==> config.mk <==
export PLATFORM = ihp-sg13g2
export DESIGN_NAME = instr_encoder
export DESIGN_NICKNAME = d
export VERILOG_FILES = /design/src/rtl/instr_encoder.sv
export SDC_FILE = /design/constraint.sdc
export NUM_CORES = 1
export LEC_CHECK = 0
export BUFFER_PORTS_ARGS = -buffer_cell sg13g2_buf_2
export CAP_MARGIN = 20
export CORE_MARGIN = 25
export CORE_UTILIZATION = 48
export CTS_CLUSTER_SIZE = 4
export DETAILED_ROUTE_END_ITERATION = 7
export PLACE_DENSITY_LB_ADDON = 0.08
export SYNTH_ARGS = -nofsm -noshare
export SYNTH_HDL_FRONTEND = slang
export SYNTH_SLANG_ARGS = --single-unit
==> constraint.sdc <==
create_clock -name clk -period 1.2 [get_ports clk]
set_input_delay 0.36 -clock clk [delete_from_list [all_inputs] [get_ports clk]]
set_output_delay 0.36 -clock clk [all_outputs]
set_load 0.01 [all_outputs]
==> src/rtl/instr_encoder.sv <==
// Single-entry MIPS instruction encoder with valid/ready handshakes on both sides.
// It tags each emitted word with a wrapping 8-bit word address and keeps a sticky illegal-op flag.
module instr_encoder (
    input  logic        clk,
    input  logic        reset,
    input  logic        in_valid,
    output logic        in_ready,
    input  logic [3:0]  op_sel,
    input  logic [4:0]  rs,
    input  logic [4:0]  rt,
    input  logic [4:0]  rd,
    input  logic [15:0] imm,
    input  logic [25:0] target,
    output logic        out_valid,
    input  logic        out_ready,
    output logic [31:0] instr,
    output logic [7:0]  addr,
    output logic        err,
    input  logic        flush
);

    localparam logic EMPTY = 1'b0;
    localparam logic FULL  = 1'b1;

    localparam logic [3:0] OP_ADD  = 4'd0;
    localparam logic [3:0] OP_SUB  = 4'd1;
    localparam logic [3:0] OP_AND  = 4'd2;
    localparam logic [3:0] OP_OR   = 4'd3;
    localparam logic [3:0] OP_SLT  = 4'd4;
    localparam logic [3:0] OP_LW   = 4'd5;
    localparam logic [3:0] OP_SW   = 4'd6;
    localparam logic [3:0] OP_BEQ  = 4'd7;
    localparam logic [3:0] OP_ADDI = 4'd8;
    localparam logic [3:0] OP_J    = 4'd9;
    localparam logic [3:0] OP_NOP  = 4'd10;

    function automatic logic [31:0] encode(
        input logic [3:0]  op,
        input logic [4:0]  f_rs,
        input logic [4:0]  f_rt,
        input logic [4:0]  f_rd,
        input logic [15:0] f_imm,
        input logic [25:0] f_tgt
    );
        logic [31:0] w;
        case (op)
            OP_ADD:  w = {6'b000000, f_rs, f_rt, f_rd, 5'b00000, 6'b100000};
            OP_SUB:  w = {6'b000000, f_rs, f_rt, f_rd, 5'b00000, 6'b100010};
            OP_AND:  w = {6'b000000, f_rs, f_rt, f_rd, 5'b00000, 6'b100100};
            OP_OR:   w = {6'b000000, f_rs, f_rt, f_rd, 5'b00000, 6'b100101};
            OP_SLT:  w = {6'b000000, f_rs, f_rt, f_rd, 5'b00000, 6'b101010};
            OP_LW:   w = {6'b100011, f_rs, f_rt, f_imm};
            OP_SW:   w = {6'b101011, f_rs, f_rt, f_imm};
            OP_BEQ:  w = {6'b000100, f_rs, f_rt, f_imm};
            OP_ADDI: w = {6'b001000, f_rs, f_rt, f_imm};
            OP_J:    w = {6'b000010, f_tgt};
            OP_NOP:  w = 32'h00000000;
            default: w = 32'h00000000;
        endcase
        return w;
    endfunction

    logic        state_q, state_d;
    logic [31:0] instr_q, instr_d;
    logic [7:0]  addr_q, addr_d;
    logic        err_q, err_d;
    logic        in_hs_s, out_hs_s, legal_s;

    // Handshake qualification; reset and flush block acceptance outright.
    always_comb begin
        in_ready = 1'b0;
        if (reset || flush) begin
            in_ready = 1'b0;
        end else begin
            in_ready = (state_q == EMPTY) || out_ready;
        end
        in_hs_s  = in_valid && in_ready;
        out_hs_s = (state_q == FULL) && out_ready;
        legal_s  = (op_sel <= OP_NOP);
    end

    // Next-state: flush dominates; an illegal request only raises err.
    always_comb begin
        state_d = state_q;
        instr_d = instr_q;
        addr_d  = addr_q;
        err_d   = err_q;
        if (flush) begin
            state_d = EMPTY;
            addr_d  = 8'd0;
        end else begin
            if (out_hs_s) begin
                state_d = EMPTY;
                addr_d  = addr_q + 8'd1;
            end else begin
                addr_d  = addr_q;
            end
            if (in_hs_s) begin
                if (legal_s) begin
                    state_d = FULL;
                    instr_d = encode(op_sel, rs, rt, rd, imm, target);
                end else begin
                    err_d   = 1'b1;
                end
            end else begin
                instr_d = instr_q;
            end
        end
    end

    // State registers with synchronous reset.
    always_ff @(posedge clk) begin
        if (reset) begin
            state_q <= EMPTY;
            instr_q <= 32'h00000000;
            addr_q  <= 8'd0;
            err_q   <= 1'b0;
        end else begin
            state_q <= state_d;
            instr_q <= instr_d;
            addr_q  <= addr_d;
            err_q   <= err_d;
        end
    end

    assign out_valid = (state_q == FULL);
    assign instr     = instr_q;
    assign addr      = addr_q;
    assign err       = err_q;

endmodule
==> ihp-sg13g2_excerpts/config.mk <==
# Some lines of ihp-sg13g2/config.mk
# The design's config.mk overrides what is set with ?=.
export DONT_USE_CELLS += \
sg13g2_lgcp_1 \
sg13g2_sighold \
sg13g2_slgcp_1 \
sg13g2_dfrbp_2
export IO_PLACER_V ?= Metal2
export IO_PLACER_H ?= Metal3
export MIN_ROUTING_LAYER    ?= Metal2
export MAX_ROUTING_LAYER    ?= Metal5
==> ihp-sg13g2_excerpts/tech.lef <==
# Some lines of ihp-sg13g2/lef/sg13g2_tech.lef
LAYER Metal2
  TYPE ROUTING ;
  DIRECTION VERTICAL ;
  PITCH 0.48 ;
  WIDTH 0.20 ;
END Metal2
LAYER Metal3
  TYPE ROUTING ;
  DIRECTION HORIZONTAL ;
  PITCH 0.42 ;
  WIDTH 0.20 ;
END Metal3
LAYER Metal4
  TYPE ROUTING ;
  DIRECTION VERTICAL ;
  PITCH 0.48 ;
  WIDTH 0.20 ;
END Metal4
LAYER Metal5
  TYPE ROUTING ;
  DIRECTION HORIZONTAL ;
  PITCH 0.42 ;
  WIDTH 0.20 ;
END Metal5
# Some lines of ihp-sg13g2/lef/sg13g2_stdcell.lef
SITE CoreSite
  CLASS CORE ;
  SIZE 0.48 BY 3.78 ;
END CoreSite
==> ihp-sg13g2_excerpts/setRC.tcl <==
# Some lines of ihp-sg13g2/setRC.tcl
# kohm/um and pF/um, for estimates until the routed wires are extracted.
set_layer_rc -layer Metal2 -resistance 2.53519E-03 -capacitance 1.69121E-04
set_layer_rc -layer Metal3 -resistance 1.54329E-03 -capacitance 1.82832E-04
set_layer_rc -layer Metal4 -resistance 6.31424E-04 -capacitance 1.66454E-04
set_layer_rc -layer Metal5 -resistance 6.84051E-04 -capacitance 8.57431E-05
set_wire_rc -signal -resistance 2.07259E-03 -capacitance 1.73072E-04
set_wire_rc -clock -resistance 2.48603E-03 -capacitance 1.44812E-04
==> ihp-sg13g2_excerpts/cells.lib <==
/* Parts of the Liberty data used for synthesis and timing (excerpt, values as in the source). It
   holds, for a selection of cell families, the type with the most instances after synthesis (run
   1). Some cells of the worst setup path after layout (run 1) are included. Some of that path's
   arcs have their delay table, in full. Other cells, attributes and tables are omitted. */
/* ihp-sg13g2/lib/sg13g2_stdcell_typ_1p20V_25C.lib */
library (sg13g2_stdcell_typ_1p20V_25C) {
  delay_model : table_lookup;
  capacitive_load_unit (1,pf);
  leakage_power_unit : "1pW";
  time_unit : "1ns";
  voltage_unit : "1V";
  input_threshold_pct_fall : 50;
  input_threshold_pct_rise : 50;
  nom_temperature : 25;
  nom_voltage : 1.2;
  output_threshold_pct_fall : 50;
  output_threshold_pct_rise : 50;
  slew_lower_threshold_pct_fall : 20;
  slew_lower_threshold_pct_rise : 20;
  slew_upper_threshold_pct_fall : 80;
  slew_upper_threshold_pct_rise : 80;
  operating_conditions (sg13g2_stdcell_typ_1p20V_25C) {
    process : 1;
    temperature : 25;
    voltage : 1.2;
  }
  lu_table_template (TIMING_DELAY_7x7ds1) {
    variable_1 : input_net_transition;
    variable_2 : total_output_net_capacitance;
  }
  cell (sg13g2_a21oi_1) {
    area : 9.072;
    cell_leakage_power : 114.477;
    pin (Y) {
      direction : "output";
      function : "!((A1*A2)+B1)";
    }
    pin (A1) {
      direction : "input";
      capacitance : 0.00301392;
      rise_capacitance : 0.00298592;
      fall_capacitance : 0.00304192;
    }
    pin (A2) {
      direction : "input";
      capacitance : 0.00304949;
      rise_capacitance : 0.00309582;
      fall_capacitance : 0.00300316;
    }
    pin (B1) {
      direction : "input";
      capacitance : 0.00287829;
      rise_capacitance : 0.0029488;
      fall_capacitance : 0.00280779;
    }
  }
  cell (sg13g2_and2_1) {
    area : 9.072;
    pin (X) {
      direction : "output";
      function : "(A*B)";
      timing () {
        related_pin : "B";
        timing_sense : positive_unate;
        timing_type : combinational;
        cell_fall (TIMING_DELAY_7x7ds1) {
          index_1 ("0.0186, 0.0966, 0.174, 0.3294, 0.6408, 1.263, 2.5074");
          index_2 ("0.001, 0.0234, 0.039, 0.0648, 0.108, 0.18, 0.3");
          values ( \
            "0.0614448, 0.117965, 0.153018, 0.210706, 0.306659, 0.466508, 0.732921", \
            "0.0973659, 0.155017, 0.190214, 0.247848, 0.344, 0.503835, 0.770086", \
            "0.120862, 0.179861, 0.215178, 0.272913, 0.36892, 0.528953, 0.795142", \
            "0.154212, 0.216689, 0.252002, 0.309939, 0.406068, 0.566132, 0.832455", \
            "0.199945, 0.269128, 0.304506, 0.362277, 0.458214, 0.618285, 0.88465", \
            "0.256306, 0.336777, 0.373573, 0.431159, 0.526749, 0.68673, 0.952606", \
            "0.325908, 0.424188, 0.463893, 0.524454, 0.62005, 0.77953, 1.04597" \
          );
        }
      }
    }
    pin (A) {
      direction : "input";
      capacitance : 0.00254256;
      rise_capacitance : 0.00254437;
      fall_capacitance : 0.00254074;
    }
    pin (B) {
      direction : "input";
      capacitance : 0.00253612;
      rise_capacitance : 0.0025895;
      fall_capacitance : 0.00248274;
    }
  }
  cell (sg13g2_buf_2) {
    area : 9.072;
    pin (X) {
      direction : "output";
      function : "A";
      timing () {
        related_pin : "A";
        timing_sense : positive_unate;
        timing_type : combinational;
        cell_fall (TIMING_DELAY_7x7ds1) {
          index_1 ("0.0186, 0.0966, 0.174, 0.3294, 0.6408, 1.263, 2.5074");
          index_2 ("0.001, 0.0468, 0.078, 0.1296, 0.216, 0.36, 0.6");
          values ( \
            "0.0610477, 0.122568, 0.157706, 0.215185, 0.311077, 0.470558, 0.736255", \
            "0.0973287, 0.160149, 0.195372, 0.252816, 0.348678, 0.508213, 0.773823", \
            "0.121182, 0.185907, 0.221283, 0.278717, 0.374545, 0.533945, 0.799671", \
            "0.154834, 0.224317, 0.259635, 0.317004, 0.4127, 0.572011, 0.837483", \
            "0.200369, 0.278554, 0.314848, 0.371552, 0.466412, 0.625818, 0.890958", \
            "0.25536, 0.348347, 0.386094, 0.442896, 0.537948, 0.696205, 0.961124", \
            "0.323575, 0.436744, 0.478766, 0.539276, 0.635419, 0.794093, 1.05872" \
          );
        }
      }
    }
    pin (A) {
      direction : "input";
      capacitance : 0.00261926;
      rise_capacitance : 0.002663;
      fall_capacitance : 0.00257552;
    }
  }
  cell (sg13g2_dfrbpq_1) {
    area : 48.9888;
    cell_leakage_power : 510.516;
    pin (Q) {
      direction : "output";
      function : "IQ";
    }
    pin (CLK) {
      direction : "input";
      capacitance : 0.00276968;
      rise_capacitance : 0.00296935;
      fall_capacitance : 0.00253673;
    }
    pin (D) {
      direction : "input";
      capacitance : 0.00141962;
      rise_capacitance : 0.00140953;
      fall_capacitance : 0.00142972;
    }
    pin (RESET_B) {
      direction : "input";
      capacitance : 0.00508666;
      rise_capacitance : 0.00509659;
      fall_capacitance : 0.00507838;
    }
    ff (IQ,IQN) {
      clear : "RESET_B'";
      clocked_on : "CLK";
      next_state : "D";
    }
  }
  cell (sg13g2_nor2_1) {
    area : 7.2576;
    cell_leakage_power : 82.9235;
    pin (Y) {
      direction : "output";
      function : "!(A+B)";
    }
    pin (A) {
      direction : "input";
      capacitance : 0.00304068;
      rise_capacitance : 0.00301218;
      fall_capacitance : 0.00306918;
    }
    pin (B) {
      direction : "input";
      capacitance : 0.00291906;
      rise_capacitance : 0.00299277;
      fall_capacitance : 0.00284534;
    }
  }
  cell (sg13g2_o21ai_1) {
    area : 9.072;
    cell_leakage_power : 126.64;
    pin (Y) {
      direction : "output";
      function : "!((A1+A2)*B1)";
    }
    pin (A1) {
      direction : "input";
      capacitance : 0.00337155;
      rise_capacitance : 0.00346418;
      fall_capacitance : 0.00327892;
    }
    pin (A2) {
      direction : "input";
      capacitance : 0.0033406;
      rise_capacitance : 0.00352754;
      fall_capacitance : 0.00315366;
    }
    pin (B1) {
      direction : "input";
      capacitance : 0.00320963;
      rise_capacitance : 0.00329962;
      fall_capacitance : 0.00311964;
    }
  }
}
-- Cells and area after synthesis (run 1), for the excerpt's cell types
- instances and area (cell type ; count ; area of all instances (um^2)):
    dfrbpq_1 ; 40 ; 1959.6
    o21ai_1 ; 40 ; 362.9
    a21oi_1 ; 30 ; 272.2
    nor2_1 ; 28 ; 203.2
    and2_1 ; 5 ; 45.4
    buf_2 ; 2 ; 18.1
    types not in the excerpt (24) ; 141 ; 1479.8
    total ; 286 ; 4341.1

-- Cell delays on the worst setup path of the routed design (run 1)
Loads are pin plus wire capacitance. Wire resistance can move a delay away from a plain table lookup.
- path type: input-to-output
- input arrival: 0.3600 ns
- arcs (cell type ; arc ; edges ; wire delay to the input (ns) ; input slew (ns) ; output load (pF) ; cell delay (ns) ; arrival at the output (ns)):
    buf_2 ; A -> X ; fall -> fall ; 0.0000 ; 0.0001 ; 0.0059 ; 0.0590 ; 0.4190
    nand2b_1 ; A_N -> Y ; fall -> fall ; 0.0000 ; 0.0218 ; 0.0084 ; 0.0957 ; 0.5147
    buf_1 ; A -> X ; fall -> fall ; 0.0001 ; 0.0628 ; 0.0072 ; 0.0869 ; 0.6017
    and2_1 ; B -> X ; fall -> fall ; 0.0000 ; 0.0326 ; 0.0066 ; 0.0821 ; 0.6839
    buf_2 ; A -> X ; fall -> fall ; 0.0000 ; 0.0309 ; 0.0145 ; 0.0848 ; 0.7688
- arrival time: 0.7690 ns
- required time: 0.8400 ns
- slack: 0.0710 ns

==> reports/metrics.yaml, run 1 <==
status: "finished clean"
hold_depth: 2
fp.coreArea_mm2: 0.00858
worst-slew-pin-transition_ps: 176
synth_area_leaders: "dfrbpq_1, o21ai_1, a21oi_1"
avgSynthCellArea_um2: 15.2
viasPerCell: 5.28
ys.flop_type: "dfrbpq_1"
p_leak_nw: 192
synth-seq-cells: 40
r2r_end: "instr[11]"
clock_path_buffers: 2
netSwitchingFraction_pct: 17.8
hpwl_mm: 9.88
synthToLayoutAreaGrowth_pct: 37.9
p_int_mw: 2.31
skew_ps: 7.35
worstRegToRegCells: 7
hp-class: "flip-flop to flip-flop"
dp.cells: 467
maxSlewHeadroom_pct: 93.0
worst-path-max-fanout: 2
synth_compound_area_share_pct: 23.7
start_util_pct: 50.6
max_freq_mhz: 886
layout_common_cells: "buf_2, o21ai_1, tiehi, dfrbpq_1, buf_1"
drive_gt1_share_pct: 29.8
clock-sinks: 40
clockRootBuffer: "buf_4"
gp_congestion: 0.551
grt_pass1_wl_mm: 17.8
slew_viol_final: 0
critPathLaunchType: "primary input"
synth-simple-area-share_pct: 17.9
mostFrequentLayoutCell: "buf_2"
die_width_um: 145
worst-endpoint-required_ps: 840
netlist_area_mm2: 0.00434
synth_mux_area_share_pct: 0.418
wl_per_cell_um: 24.5
hold_viol_final: 0
htree_levels: 3
die-area_mm2: 0.0211
cp.arrival_ps: 770
setup_tns_ps: 0
drcViolationCount: 0
antenna_found_initial: 0
grt_pass1_vias: 2665
yosys.area.top_type_share_pct: 45.1
max_stage_delay_ps: 100
hold_path_end: "err"
grt_overflow: 0
drt-total-wl_mm: 11.7
cts_buffers: 9
design_area_mm2: 0.00599
cap_violations: 0
top_level_ports: 109
cp_common_cell: "buf_2"
timing.final.crit_share_pct: 94.1
nets: 544
grt.total_usage_pct: 7.43
yosysSeqAreaShare_pct: 45.1
crit_chain: "buf_2, nand2b_1, buf_1, and2_1, buf_2"
via_count: 2512
powerDensity_mw_per_mm2: 468
fin_cells: 476
clock_power_share_pct: 20.2
yosys_warnings: 1
reg2reg_from: "out_valid"
postPlaceCellArea_mm2: 0.00586
crit_path_top_delay_cell: "nand2b_1"
hold_path_startpoint: "err"
rsz0062_at_grt: "false"
r2r_slack_ps: 160
ant_nets: 0
seqPwrFrac_pct: 66.5
n_tap_cell: 0
syn-instance-count: 286
die_h_um: 145
synth_comb_area_leader: "compound AO/OA/AOI/OAI gates"
layout_min_cycle_time_ps: 1130
first_pass_iters: 4
end_kind: "primary output"
setup_viol: 0
power_mw: 2.81
synth_xor_area_share_pct: 3.01
clkTransAtPathRegs_ps: 50
row_count: 24
yosysTopAreaCell: "dfrbpq_1"
pwr-share-comb_pct: 13.3
ir_worst_vdd_uv: 5050
clkLatencyLatePin_ps: 220
postCtsSetupBuffers: 0
cts_tree: "built"
antenna_cells: 0
portBuffers: 107
p_switching_mw: 0.499
synth_cell_type_count: 30
drt_iter0_markers: 137
grt_max_degree: 9
fanout_violations: 0
hold_ws_ps: 286
critical_path_class: "primary input to primary output"
## per-stage QoR
step                worst slack [ps]  util, %
CTS                             32.7     69.8
global placement               -50.5     68.3
detailed placement             -86.2     68.3
global route                    4.85     69.8
floorplan                        104        -
finish                          71.0     69.8
## Yosys cell counts (all sizes together), types with 7 or more instances
master	instances
a21oi	30
dfrbpq	40
nor2	28
nand2	17
nand2b	8
inv	17
nand3	11
xor2	7
o21ai	40
a22oi	19
buf	24
a221oi	12
nor3	8
## cell families (layout without fill, tap and decap cells)
logic type      Yosys count  count (layout)
compound gates          102             102
simple gates             91              91
buf+inv                  41             192
flops                    40              40
xor+xnor                  9               9
other cells               2              41
mux                       1               1
## worst max-delay path, delay by kind of cell
family	cells	cell delay (ps)
buffers and inverters	3	230
and+or+nand+nor	2	180
## worst max path at each step
stage / depth (start not counted) / slack (ps) / endpoint / startpoint
6_report: 5 / 70 / in_ready / out_ready
5_1_grt: 4 / 5 / in_ready / out_valid
4_1_cts: 4 / 30 / in_ready / out_valid
3_5_place_dp: 8 / -90 / instr[17] / reset
3_3_place_gp: 7 / -50 / instr[3] / op_sel[3]
2_1_floorplan: 7 / 100 / instr[16] / op_sel[1]
## sequential cells by signal (all words and copies together), names as in the netlist
register   flops
err            1
addr           8
out_valid      1
instr         30
## power groups by stage
stage	clock, mW	sequential (mW)	combinational [mW]
2_1_floorplan	0	1.89	0.182
3_3_place_gp	0	1.89	0.362
3_5_place_dp	0	1.89	0.370
4_1_cts	0.583	1.87	0.372
5_1_grt	0.633	1.87	0.414
6_report	0.565	1.87	0.374
## what timing repair did
item                       CTS  global route
setup endpoints to repair    0             1
hold buffers                 0             0
gates resized for setup      0             1
## final cells by class
cell class	instances	area [um2]
clock buffers	9	131
multi-input cells	203	1960
repair buffers	166	1550
fillers	456	2590
flip-flops and latches	40	1960
inverters	17	92.5
tie cells	41	298
## routing by layer
metal	vias to the layer above	part of all wire, %	global-route usage (%)	wire (um)
Metal3	30	45	11.7	5230
Metal1	1376	-	-	-
Metal4	0	1.5	0.149	174
Metal2	1106	54	18.7	6260
Metal5	-	0	0	0
(Power assumes the default switching activity.)
==> run 2, diff against run 1 <==
--- a/config.mk
+++ b/config.mk
@@ -8,7 +8,7 @@
 export BUFFER_PORTS_ARGS = -buffer_cell sg13g2_buf_2
 export CAP_MARGIN = 20
 export CORE_MARGIN = 25
-export CORE_UTILIZATION = 48
+export CORE_UTILIZATION = 35
 export CTS_CLUSTER_SIZE = 4
 export DETAILED_ROUTE_END_ITERATION = 7
 export PLACE_DENSITY_LB_ADDON = 0.08
==> reports/metrics.yaml, run 2 (synthesis gave the netlist of run 1 again) <==
status: "finished clean"
htree_levels: 3
worst-path-max-fanout: 2
worst-endpoint-required_ps: 840
p_int_mw: 2.31
ant_nets: 0
first_pass_iters: 4
die-area_mm2: 0.0260
cap_violations: 0
fp.coreArea_mm2: 0.0122
row_count: 29
crit_buf_inv: 3
cts_buffers: 9
grt_max_degree: 9
skew_ps: 3.59
antenna_found_initial: 0
drcViolationCount: 0
drive_gt1_share_pct: 31.2
critPathLaunchType: "primary input"
setup_viol: 0
clock_power_share_pct: 20.5
cp.arrival_ps: 780
portBuffers: 107
grt_pass1_wl_mm: 18.1
die_h_um: 161
max_freq_mhz: 879
wl_per_cell_um: 25.2
p_leak_nw: 405
start_util_pct: 35.7
gp_congestion: 0.555
pwr-share-comb_pct: 13.4
clock_path_buffers: 2
grt_pass1_vias: 2685
hold_viol_final: 0
layout_common_cells: "buf_2, o21ai_1, tiehi, dfrbpq_1, buf_1"
drt-total-wl_mm: 12.0
ir_worst_vdd_uv: 8810
maxSlewHeadroom_pct: 92.6
fanout_violations: 0
grt_overflow: 0
setup_slack_ps: 61.7
critical_path_class: "primary input to primary output"
rsz0062_at_grt: "true"
nets: 546
viasPerCell: 5.31
cts_tree: "built"
top_level_ports: 109
crit_path_top_delay_cell: "nand2b_1"
crit_chain: "buf_2, nand2b_1, buf_2, and2_1, buf_2"
mostFrequentLayoutCell: "buf_2"
netSwitchingFraction_pct: 18.2
n_tap_cell: 0
slew_viol_final: 0
timing.final.crit_share_pct: 94.9
cp_top_family: "buffers and inverters"
via_count: 2536
postPlaceCellArea_mm2: 0.00587
cp_common_cell: "buf_2"
grt.total_usage_pct: 6.28
antenna_cells: 0
end_kind: "primary output"
design_area_mm2: 0.00602
worst-slew-pin-transition_ps: 185
hp-class: "flip-flop to flip-flop"
max_stage_delay_ps: 100
powerDensity_mw_per_mm2: 469
synthToLayoutAreaGrowth_pct: 38.7
clock-sinks: 40
fillers: 785
layout_min_cycle_time_ps: 1140
seqPwrFrac_pct: 66.0
die_width_um: 161
p_switching_mw: 0.514
hpwl_mm: 10.0
dp_slack_ps: -147
largest_reg_flops: 30
clkTransAtPathRegs_ps: 40
clockRootBuffer: "buf_4"
clkLatencyLatePin_ps: 230
drt_iter0_markers: 103
run 2: cell count changes in the layout (fill, tap and decap cells not counted), sizes merged:
cell	before	now
buf	175	177
run 2: stage by stage:
stage	total power, mW	hold slack (ps)	setup TNS, ps	cells	util (%)
3_3_place_gp	2.26	277	-2370	467	48.3
3_5_place_dp	2.26	277	-2730	467	48.3
4_1_cts	2.84	290	0	476	49.4
2_1_floorplan	2.08	287	0	325	-
5_1_grt	2.95	313	-10.2	478	49.5
6_report	2.82	284	0	478	49.5
run 2: routing by layer:
| metal | GRT usage, % | up-vias | routed length, um |
|---|---|---|---|
| Metal1 | - | 1381 | - |
| Metal2 | 15.8 | 1124 | 6540 |
| Metal3 | 9.99 | 31 | 5370 |
| Metal4 | 0 | 0 | 130 |
| Metal5 | 0 | - | 0 |
run 2: what timing repair did:
action | CTS | global route
hold buffers | 0 | 0
hold endpoints to repair | 0 | 0
resized for setup | 0 | 4
endpoints found under the setup margin | 0 | 15
setup buffers | 0 | 2
run 2: tightest hold or removal path, cell delays in order, from the launching register on:
cell      delay, ps
dfrbpq_1        180
a21oi_1          40
nor2_1           30
run 2: worst paths after layout:
| kind | endpoint | slack, ps | from | cells past startpoint |
|---|---|---|---|---|
| max | in_ready | 60 | out_ready | 5 |
| min | err | 280 | err | 2 |
| max reg2reg | instr[5] | 170 | out_valid | 6 |
| min reg2reg | err | 280 | err | 2 |
run 2: final cells by class:
cell class              instances  area, um2  share of cell area, %
clock buffers                   9        131                   2.17
inverters                      17       92.5                   1.54
multi-input cells             203       1960                   32.5
flip-flops and latches         40       1960                   32.6
tie cells                      41        298                   4.94
repair buffers                168       1580                   26.2
run 2: power groups by stage:
stage	registers, mW	clock network (mW)	logic, mW
after CTS	1.86	0.601	0.378
after global placement	1.89	0	0.373
after global routing	1.86	0.662	0.422
after floorplan	1.89	0	0.182
after detailed placement	1.89	0	0.376
final	1.86	0.580	0.379
==> run 3, diff against run 2 <==
==> constraint.sdc (replaced) <==
create_clock -name clk -period 1.1 [get_ports clk]
set_input_delay 0.33 -clock clk [delete_from_list [all_inputs] [get_ports clk]]
set_output_delay 0.33 -clock clk [all_outputs]
set_load 0.01 [all_outputs]
==> reports/metrics.yaml, run 3 (synthesis gave the netlist of run 1 again) <==
dp.cells: 472
slew_viol_final: 0
clockRootBuffer: "buf_4"
antenna_found_initial: 0
start_util_pct: 35.7
setup_tns_ps: 0
wl_per_cell_um: 25.0
fanout_violations: 0
worst-endpoint-required_ps: 770
layout_common_cells: "buf_2, o21ai_1, dfrbpq_1, tiehi, buf_1"
cts_buffers: 9
skew_ps: 3.61
cp_common_cell: "buf_2"
grt_overflow: 0
critPathLaunchType: "primary input"
grt_max_degree: 9
setup_viol: 0
die-area_mm2: 0.0260
die_h_um: 161
drcViolationCount: 0
drive_gt1_share_pct: 31.5
grt_pass1_vias: 2679
hold_ws_ps: 291
htree_levels: 3
die_width_um: 161
first_pass_iters: 4
ant_nets: 0
fp.coreArea_mm2: 0.0122
nets: 550
hp-class: "flip-flop to flip-flop"
layout_min_cycle_time_ps: 1080
cts_tree: "built"
worst-path-max-fanout: 2
route.metal3.wl_mm: 5.29
fin_cells: 482
crit_path_top_delay_cell: "nand2b_1"
clock_path_buffers: 2
cp.arrival_ps: 750
maxSlewHeadroom_pct: 93.5
crit_buf_inv: 3
max_stage_delay_ps: 100
clkLatencyLatePin_ps: 230
hold_path_startpoint: "err"
worst-slew-pin-transition_ps: 164
drt_iter0_markers: 93
timing.final.crit_share_pct: 97.7
routedLengthmetal2_mm: 6.63
top_level_ports: 109
via_count: 2525
power_mw: 3.09
reg2reg_from: "out_valid"
cap_violations: 0
mostFrequentLayoutCell: "buf_2"
max_freq_mhz: 930
hpwl_mm: 10.1
fin_util_pct: 50.3
ir_worst_vdd_uv: 7200
crit_chain: "buf_2, nand2b_1, buf_1, and2_1, buf_2"
clock-sinks: 40
powerDensity_mw_per_mm2: 506
p_leak_nw: 404
route.metal4.wl_um: 131
clkTransAtPathRegs_ps: 40
startpoint: "out_ready"
largest_reg_flops: 30
antenna_cells: 0
drt-total-wl_mm: 12.1
n_tap_cell: 0
row_count: 29
cp_top_family: "buffers and inverters"
grt_pass1_wl_mm: 18.1
rsz0062_at_grt: "true"
gp_congestion: 0.554
hold_viol_final: 0
viasPerCell: 5.24
status: "finished clean"
end_kind: "primary output"
synthToLayoutAreaGrowth_pct: 40.8
portBuffers: 107
grt.total_usage_pct: 6.28
critical_path_class: "primary input to primary output"
-- run 3: changes by cell type in the layout (fill, tap and decap cells not counted) --
cell / change
dfrbpq_2: -1
buf_8: +4
dfrbpq_1: +1
-- run 3: cell type report --
| cell class | instances | area, um2 |
|---|---|---|
| multi-input cells | 203 | 1960 |
| tie cells | 41 | 298 |
| clock buffers | 9 | 131 |
| inverters | 17 | 92.5 |
| flip-flops and latches | 40 | 1960 |
| repair buffers | 172 | 1670 |
| fillers | 766 | 6040 |
-- run 3: layer usage --
metal / up-vias / share of wire (%) / track usage, %
Metal5: - / 0 / 0
Metal4: 0 / 1.1 / 0
Metal3: 26 / 44 / 9.99
Metal2: 1108 / 55 / 15.8
Metal1: 1391 / - / -
-- run 3: timing repair --
| action | in CTS | in global routing |
|---|---|---|
| resized for setup | 0 | 12 |
| hold buffers | 0 | 0 |
| setup buffers | 0 | 1 |
| endpoints found under the setup margin | 0 | 25 |
-- run 3: through the flow --
step	setup WS, ps	cell area, um2
6_report	24.9	6110
5_1_grt	-49.0	6110
4_1_cts	1.65	6020
3_5_place_dp	-204	5890
3_3_place_gp	-231	5890
2_1_floorplan	33.8	4620
-- run 3: final timing paths --
kind                                  end  slack (ps)  cells after the start
worst max-delay path             in_ready          20                      5
worst min-delay path                  err         290                      2
worst max register to register  instr[22]         100                      8
worst min register to register        err         290                      2
-- run 3: worst min-delay path: stages (launching register included) --
cell and delay (ps):
dfrbpq_1 180, a21oi_1 40, nor2_1 40
-- run 3: where the power goes --
group,switching [mW],internal (mW),total [mW]
clock network,0.338,0.300,0.638
registers,0.0143,2.02,2.03
logic,0.214,0.208,0.422
total,0.567,2.53,3.09
